<file path="config.mk">
export PLATFORM = asap7
export DESIGN_NAME = pc_sequencer
export DESIGN_NICKNAME = d
export VERILOG_FILES = /design/src/rtl/pc_sequencer.sv
export SDC_FILE = /design/constraint.sdc
export NUM_CORES = 1
export LEC_CHECK = 0
export BUFFER_PORTS_ARGS = -buffer_cell BUFx2_ASAP7_75t_R
export CORE_MARGIN = 1.5
export CORE_UTILIZATION = 45
export CORNER = TC
export CTS_CLUSTER_DIAMETER = 5
export DETAILED_ROUTE_END_ITERATION = 8
export PLACE_DENSITY = 0.71
export SLEW_MARGIN = 5
export SYNTH_ARGS = -nofsm -noshare
export SYNTH_HDL_FRONTEND = slang
export SYNTH_SLANG_ARGS = --single-unit
</file>
<file path="constraint.sdc">
# times in ps, capacitances in fF
create_clock -name clock -period 815 [get_ports clock]
set_input_delay 40.75 -clock clock [delete_from_list [all_inputs] [get_ports clock]]
set_output_delay 40.75 -clock clock [all_outputs]
set_load 2 [all_outputs]
</file>
<file path="src/rtl/pc_sequencer.sv">
// pc_sequencer
//   Multicycle program-counter sequencer. It is the only writer of the PC
//   register's write port. Each instruction is sequenced through FETCH,
//   WAIT (instruction memory), EXEC (execute stage) and UPDATE (PC write).
//   The next PC is either the sequential PC+4 or a branch target. A misaligned
//   next PC is redirected to TRAP_VECTOR, or the sequencer halts if
//   TRAP_VECTOR is itself misaligned.
//
// Parameters
//   INITIAL_PC   PC written in INIT, the first cycle after reset is released
//   TRAP_VECTOR  PC written when a misaligned next PC is detected
//
// Ports
//   clock                      rising-edge clock
//   reset                      synchronous, active-low reset
//   pcOfInstruction            current PC from the PC register
//   programCounterMisaligned   misalignment flag from the PC register
//   programCounterInput        next-PC value to the PC register
//   programCounterWriteEnable  PC register write strobe
//   stall                      holds the sequencer in FETCH
//   fetchRequest/fetchAddress  instruction-fetch request and address
//   fetchReady/fetchInstruction memory acknowledge and fetched word
//   instructionOut/instructionValid  latched instruction for execute
//   executeDone                execute stage finished the current instruction
//   branchTaken/branchTarget   next-PC selection, sampled with executeDone
//   trapTaken                  one-cycle pulse when a trap redirect is written
//   faultPC                    last misaligned next PC that caused a trap
//   trapCount                  saturating trap counter
//   halted                     sequencer stopped; only reset exits
//   debugState                 current FSM state, for observation only
//
// Handshakes: fetchRequest is held high from the cycle after FETCH up to and
// including the cycle in which fetchReady is seen; the word on
// fetchInstruction is taken in that cycle. instructionValid is held high until
// executeDone is seen, and branchTaken/branchTarget are taken in that same
// cycle. Each request/valid drops in the cycle after its acknowledge.
//
// All outputs are registers, so they depend on state and stored values only.

module pc_sequencer #(
  parameter logic [31:0] INITIAL_PC  = 32'h0000_0000,
  parameter logic [31:0] TRAP_VECTOR = 32'h0000_0004
) (
  input  logic        clock,
  input  logic        reset,
  input  logic [31:0] pcOfInstruction,
  input  logic        programCounterMisaligned,
  output logic [31:0] programCounterInput,
  output logic        programCounterWriteEnable,
  input  logic        stall,
  output logic        fetchRequest,
  output logic [31:0] fetchAddress,
  input  logic        fetchReady,
  input  logic [31:0] fetchInstruction,
  output logic [31:0] instructionOut,
  output logic        instructionValid,
  input  logic        executeDone,
  input  logic        branchTaken,
  input  logic [31:0] branchTarget,
  output logic        trapTaken,
  output logic [31:0] faultPC,
  output logic [7:0]  trapCount,
  output logic        halted,
  output logic [2:0]  debugState
);

  typedef enum logic [2:0] {
    INIT   = 3'd0,
    FETCH  = 3'd1,
    WAIT   = 3'd2,
    EXEC   = 3'd3,
    UPDATE = 3'd4,
    HALT   = 3'd5
  } stateT;

  // A misaligned trap vector cannot be written, so a trap turns into a halt.
  localparam logic trapHalts = (TRAP_VECTOR[1:0] != 2'b00);

  stateT       state;
  logic        resetHold;   // set while reset is applied; the INIT write waits for its release
  logic [31:0] capturedPc;
  logic [31:0] nextPc;
  logic [31:0] candidatePc;

  assign fetchAddress = capturedPc;
  assign debugState   = state;

  // Next-PC selection evaluated in EXEC; addition wraps modulo 2^32.
  always_comb begin
    candidatePc = capturedPc + 32'd4;
    if (branchTaken) candidatePc = branchTarget;
  end

  always_ff @(posedge clock) begin
    if (!reset) begin
      state                     <= INIT;
      resetHold                 <= 1'b1;
      capturedPc                <= 32'h0;
      nextPc                    <= 32'h0;
      instructionOut            <= 32'h0;
      faultPC                   <= 32'h0;
      trapCount                 <= 8'h0;
      programCounterInput       <= 32'h0;
      programCounterWriteEnable <= 1'b0;
      fetchRequest              <= 1'b0;
      instructionValid          <= 1'b0;
      trapTaken                 <= 1'b0;
      halted                    <= 1'b0;
    end else begin
      case (state)
        INIT: begin
          if (resetHold) begin
            // First cycle out of reset: present the initial PC write.
            resetHold                 <= 1'b0;
            programCounterWriteEnable <= 1'b1;
            programCounterInput       <= INITIAL_PC;
          end else begin
            programCounterWriteEnable <= 1'b0;
            state                     <= FETCH;
          end
        end

        FETCH: begin
          if (programCounterMisaligned) begin
            halted <= 1'b1;
            state  <= HALT;
          end else if (!stall) begin
            capturedPc   <= pcOfInstruction;
            fetchRequest <= 1'b1;
            state        <= WAIT;
          end
        end

        WAIT: begin
          if (fetchReady) begin
            instructionOut   <= fetchInstruction;
            fetchRequest     <= 1'b0;
            instructionValid <= 1'b1;
            state            <= EXEC;
          end
        end

        EXEC: begin
          if (executeDone) begin
            instructionValid <= 1'b0;
            nextPc           <= candidatePc;
            state            <= UPDATE;
            // UPDATE outputs are prepared here so they are registered.
            if (candidatePc[1:0] == 2'b00) begin
              programCounterWriteEnable <= 1'b1;
              programCounterInput       <= candidatePc;
            end else if (!trapHalts) begin
              programCounterWriteEnable <= 1'b1;
              programCounterInput       <= TRAP_VECTOR;
              trapTaken                 <= 1'b1;
            end
          end
        end

        UPDATE: begin
          programCounterWriteEnable <= 1'b0;
          trapTaken                 <= 1'b0;
          if (nextPc[1:0] != 2'b00) begin
            faultPC <= nextPc;
            if (trapCount != 8'hFF) trapCount <= trapCount + 8'd1;
            if (trapHalts) begin
              halted <= 1'b1;
              state  <= HALT;
            end else begin
              state <= FETCH;
            end
          end else begin
            state <= FETCH;
          end
        end

        HALT: begin
          state <= HALT;
        end

        default: begin
          // Unused encodings stop the sequencer rather than run from garbage.
          halted <= 1'b1;
          state  <= HALT;
        end
      endcase
    end
  end

endmodule

</file>
==> flow_metrics.env, run 1 <==
export IMPL_cp_max_fo=35
export IMPL_ir_drop_uv=1690
export IMPL_holdBufCountCts=79
export IMPL_finalHoldViolations=0
export IMPL_status="complete, no violations"
export IMPL_antenna_cells=0
export IMPL_dp_slack_ps=351
export IMPL_final_max_slew_violation_count=0
export IMPL_maxClockFrequency_ghz=2.09
export IMPL_final_nets=1362
export IMPL_rows=59
export IMPL_cts_root_buffer="BUFx4"
export IMPL_drive_gt1_frac=0.503
export IMPL_power_leakage_nw=151
export IMPL_cts_resized_gates=0
export IMPL_coreArea_sq_um=256
export IMPL_grt_pass1_wl_mm=4.50
export IMPL_async_reset_ff_frac=0
export IMPL_ant_nets=0
export IMPL_fin_tns_setup_ps=0
export IMPL_drv_cap=0
export IMPL_initial_core_util=0.458
export IMPL_wire_per_inst_microns=2.22
export IMPL_drtIter0Drc=255
export IMPL_critical_path_max_stage_delay_ps=143
export IMPL_synthCells=920
export IMPL_placed_cell_area_sq_um=134
export IMPL_synth_cell_type_count=35
export IMPL_cts_inserted_buffers=17
export IMPL_cts_sinks=175
export IMPL_synth_top_area_cell="DFFHQNx1"
export IMPL_path_delay_family="simple AND/OR/NAND/NOR gates"
export IMPL_setup_viol=0
export IMPL_grt_pass1_vias=8490
export IMPL_worstSetupPathType="register to register"
export IMPL_tightest_slew_ps=250
export IMPL_fin_cells=1390
export IMPL_area_growth_pct=28.6
export IMPL_dieWidth_microns=19.2
export IMPL_vias_per_cell=7.07
export IMPL_crit_start="debugState[1]"
export IMPL_worst_ep_required_time_ps=892
export IMPL_drc=0
export IMPL_path_cells="INVx1 > AND3x1 > NAND2x1 > OA211x2"
export IMPL_synth_avg_cell_area_sq_um=0.128
export IMPL_hold_start="branchTarget[28]"
export IMPL_r2r_start="debugState[1]"
export IMPL_dp_cells=1216
export IMPL_clk_latency_ps=89
export IMPL_clk_pin_slew_ps=18
export IMPL_place_gp_congestion=0.549
export IMPL_numPortBuffers=244
export IMPL_rsz0062_at_grt="false"
export IMPL_final_area_sq_um=151
export IMPL_dp_hpwl_mm=2.19
export IMPL_netlist_area_sq_um=117
export IMPL_cp_end_kind="register"
export IMPL_grt_max_degree=95
export IMPL_cpMaxStageDelayCell="NAND2x1"
export IMPL_cts_tree="done"
export IMPL_mostFrequentLayoutCell="BUFx2"
export IMPL_hold_class="input pin to register"
export IMPL_synth_top_cell_area_share=0.435
export IMPL_final_period_utilization=0.588
export IMPL_yosysWarningCount=1
export IMPL_p_per_area_nw_per_um2=4080
export IMPL_slew_headroom=0.220
export IMPL_die_height_microns=19.2
export IMPL_h_tree_depth=4
export IMPL_first_pass_iters=4
export IMPL_n_fill_cell=1285
export IMPL_track_usage=0.0956
export IMPL_final_setup_skew_ps=8.96
export IMPL_synthTopCellsByArea="DFFHQNx1 43%, OA211x2 12%, AO21x1 6.9%"
export IMPL_ys_seq_area_frac=0.435
export IMPL_startpoint_type="register"
export IMPL_clockBufferDepth=2
export IMPL_totalWireLength_mm=3.08
export IMPL_die_area_sq_um=367
export IMPL_ys_flop_type="DFFHQNx1"
export IMPL_layout_min_cycle_time_ps=479
export IMPL_vias=9825
export IMPL_top_level_ports=247
export IMPL_arrival_ps=557
export IMPL_synth_seq_cells=175
export IMPL_cp_num_buf_inv=1
export IMPL_setup_slack_ps=336
export IMPL_overflow=0
export IMPL_post_cts_setup_buffers=0
export IMPL_final_cell_mix="385 x BUFx2, 175 x DFFHQNx1, 152 x INVx1"
## state kept, by name, indices dropped and copies added (netlist names)
name,count
debugState,3
faultPC,32
fetchAddress,32
fetchRequest,1
halted,1
instructionOut,32
instructionValid,1
nextPc,32
programCounterInput,30
programCounterWriteEnable,1
resetHold,1
trapCount,8
trapTaken,1
## cell families after synthesis
family,count (synthesis),share of synthesized area
AOI/OAI and AO/OA,306,0.287
buffers and inverters,225,0.103
and+or+nand+nor,197,0.153
DFF,175,0.435
xor gates and xnor gates,16,0.0220
other,1,0.000372
## Yosys cell counts (2+ instances only)
cell	count
AND2x2	32
AND3x1	21
AND4x1	7
AO21x1	92
AO31x2	2
AO32x1	21
AOI211x1	7
AOI21x1	10
BUFx2	70
BUFx6f	2
DFFHQNx1	175
INVx1	152
NAND2x1	67
NOR2x1	16
NOR3x1	2
OA211x2	123
OA21x2	28
OAI21x1	12
OAI22x1	5
OR2x2	12
OR3x1	19
OR4x1	14
OR5x1	6
XNOR2x2	14
## final cells by class
cell class              count  area (sq um)  share of cell area
clock buffers              21          4.80              0.0318
clock inverters            11          2.10              0.0139
inverters                 152          6.65              0.0440
multi-input cells         519          54.2               0.359
flip-flops and latches    175          51.0               0.338
well taps                 118          3.44              0.0228
tie cells                   2        0.0875            0.000579
repair buffers            392          28.7               0.190
## power breakdown
group          internal (W)  switching [W]  leakage, nW  total [W]
logic             0.0000477      0.0000477          104  0.0000955
clock network      0.000134       0.000110         8.92   0.000245
registers          0.000268     0.00000706         38.4   0.000275
## final timing paths
path,to,slack [ps],depth (start not counted)
setup / recovery,instructionOut[3],336,4
hold / removal,programCounterInput[28],4,3
setup reg to reg,instructionOut[3],336,4
hold reg to reg,programCounterInput[12],52,1
## through the flow
stage           util  hold WS (ps)  total power [W]
6_report       0.589          4.02         0.000616
3_3_place_gp   0.522          51.7         0.000368
5_1_grt        0.589          1.17         0.000628
4_1_cts        0.571         0.113         0.000612
2_1_floorplan      -          50.6         0.000346
3_5_place_dp   0.522          52.2         0.000368
## routing by layer
| layer | GRT usage | up-vias | wire length (microns) |
|---|---|---|---|
| M1 | - | 3819 | - |
| M2 | 0.218 | 5169 | 1160 |
| M3 | 0.179 | 669 | 1420 |
| M4 | 0.0430 | 168 | 366 |
| M5 | 0.0298 | 0 | 143 |
| M6 | 0 | 0 | 0 |
| M7 | 0 | - | 0 |
## tightest hold or removal path: cells and delay by family
| kind | cells | cell delay, ps |
|---|---|---|
| buf+inv | 1 | 17 |
| compound gates | 2 | 47 |
(Power assumes the default switching activity.)
==> inputs of run 2 (changes only) <==
==> constraint.sdc (replaced) <==
# times in ps, capacitances in fF
create_clock -name clock -period 482 [get_ports clock]
set_input_delay 24.1 -clock clock [delete_from_list [all_inputs] [get_ports clock]]
set_output_delay 24.1 -clock clock [all_outputs]
set_load 2 [all_outputs]
==> flow_metrics.env, run 2 (synthesis results as in run 1) <==
export IMPL_cts_tree="done"
export IMPL_worst_ep_required_time_ps=561
export IMPL_cp_end_kind="register"
export IMPL_cts_root_buffer="BUFx4"
export IMPL_final_setup_skew_ps=7.56
export IMPL_ant_nets=0
export IMPL_worstSetupPathType="register to register"
export IMPL_cp_num_buf_inv=0
export IMPL_wl_m2_mm=1.18
export IMPL_final_max_slew_violation_count=0
export IMPL_vias_per_cell=6.89
export IMPL_power_switching_w=0.000291
export IMPL_combPwrFrac=0.170
export IMPL_clockBufferDepth=2
export IMPL_arrival_ps=436
export IMPL_h_tree_depth=4
export IMPL_p_clk_frac=0.378
export IMPL_seqPwrFrac=0.452
export IMPL_ir_drop_uv=2700
export IMPL_p_per_area_nw_per_um2=6520
export IMPL_hold_class="input pin to register"
export IMPL_tightest_slew_ps=242
export IMPL_coreArea_sq_um=256
export IMPL_top_level_ports=247
export IMPL_path_cells="OR5x1 > OR3x1 > OR2x2 > OA222x2 > AO32x1 > AND2x2"
export IMPL_layout_min_cycle_time_ps=357
export IMPL_antenna_cells=0
export IMPL_area_growth_pct=34.6
export IMPL_setup_viol=0
export IMPL_finalHoldViolations=0
export IMPL_vias=10200
export IMPL_initial_core_util=0.458
export IMPL_wire_per_inst_microns=2.17
export IMPL_worstHoldPathCells=4
export IMPL_drtIter0Drc=264
export IMPL_rsz0062_at_grt="false"
export IMPL_r2r_start="fetchAddress[5]"
export IMPL_switching_share=0.283
export IMPL_hold_ws_ps=3.26
export IMPL_cts_sinks=175
export IMPL_clk_pin_slew_ps=19
export IMPL_die_height_microns=19.2
export IMPL_fin_util=0.617
export IMPL_startpoint_type="register"
export IMPL_clk_latency_ps=87
export IMPL_cts_inserted_buffers=17
export IMPL_rows=59
export IMPL_power_leakage_nw=159
export IMPL_place_gp_congestion=0.548
export IMPL_final_nets=1456
export IMPL_crit_cells=6
export IMPL_wl_m3_mm=1.50
export IMPL_slew_headroom=0.245
export IMPL_path_delay_family="simple AND/OR/NAND/NOR gates"
export IMPL_multi_input_area_sq_um=54.2
export IMPL_numPortBuffers=244
export IMPL_first_pass_iters=4
export IMPL_drc=0
export IMPL_dieWidth_microns=19.2
export IMPL_overflow=0
export IMPL_die_area_sq_um=367
export IMPL_mostFrequentLayoutCell="BUFx2"
export IMPL_p_int_w=0.000739
export IMPL_final_cell_mix="476 x BUFx2, 175 x DFFHQNx1, 152 x INVx1"
export IMPL_dp_hpwl_mm=2.21
export IMPL_cp_max_fo=10
export IMPL_grt_pass1_wl_mm=4.74
export IMPL_cpMaxStageDelayCell="OR5x1"
export IMPL_grt_pass1_vias=9091
export IMPL_drv_cap=0
export IMPL_hold_start="fetchInstruction[29]"
export IMPL_final_period_utilization=0.740
export IMPL_totalWireLength_mm=3.22
export IMPL_seqCellArea_sq_um=51.0
export IMPL_drive_gt1_frac=0.537
export IMPL_worstRegToRegCells=6
export IMPL_crit_start="fetchAddress[5]"
export IMPL_fin_tns_setup_ps=0
export IMPL_status="complete, no violations"
export IMPL_maxClockFrequency_ghz=2.80
export IMPL_n_fill_cell=1265
export IMPL_grt_max_degree=116
export IMPL_track_usage=0.0997
export IMPL_wl_m4_microns=383
export IMPL_critical_path_max_stage_delay_ps=72
==> run 2: cell types whose count changed in the layout (fill, tap and decap cells not counted) <==
cell	delta
BUFx6f	+3
BUFx24	-2
BUFx10	+1
BUFx4f	-1
BUFx2	+91
INVx6	-4
INVx3	-2
CKINVDCx5p33	+1
INVx8	+2
INVx5	+4
CKINVDCx6p67	+1
==> run 2: power groups by stage <==
stage | Sequential (W) | Combinational [W] | Clock (W)
after global placement | 0.000482 | 0.000141 | 0
after global routing | 0.000466 | 0.000182 | 0.000403
after floorplan | 0.000479 | 0.000107 | 0
final | 0.000466 | 0.000175 | 0.000390
after CTS | 0.000466 | 0.000167 | 0.000392
after detailed placement | 0.000482 | 0.000141 | 0
==> run 2: timing repair <==
action | CTS | global route
endpoints found under the hold margin | 103 | 45
gates resized for setup | 0 | 0
setup buffers | 0 | 0
hold buffers | 187 | 46
==> run 2: final timing paths <==
| path | slack [ps] | end |
|---|---|---|
| max | 125 | programCounterInput[19] |
| min | 3 | instructionOut[29] |
| max reg2reg | 125 | programCounterInput[19] |
| min reg2reg | 52 | programCounterInput[21] |
==> run 2: layout make-up <==
class / instances / share of cell area
tap: 118 / 0.0218
timing repair buffer: 486 / 0.226
clock inverter: 13 / 0.0181
inverter: 152 / 0.0421
clock buffer: 19 / 0.0254
multi-input combinational: 519 / 0.343
sequential: 175 / 0.323
tie: 2 / 0.000553
==> run 2: routing by layer <==
metal / global-route usage / share of wire / vias up
M1: - / - / 4007
M2: 0.221 / 0.37 / 5321
M3: 0.194 / 0.47 / 752
M4: 0.0433 / 0.12 / 152
M5: 0.0301 / 0.046 / 0
M6: 0 / 0 / 0
M7: 0 / 0 / -
==> run 2: worst register-to-register path, stage by stage (launching register included) <==
cell      delay, ps
DFFHQNx1         64
OR5x1            72
OR3x1            65
OR2x2            55
OA222x2          42
AO32x1           31
AND2x2           21
==> run 2: stage by stage <==
step	setup slack (ps)	area, sq um	total power, W	cells
2_1_floorplan	162	117	0.000585	921
3_3_place_gp	136	134	0.000623	1219
3_5_place_dp	132	134	0.000623	1219
4_1_cts	128	155	0.00103	1438
5_1_grt	116	158	0.00105	1484
6_report	125	158	0.00103	1484
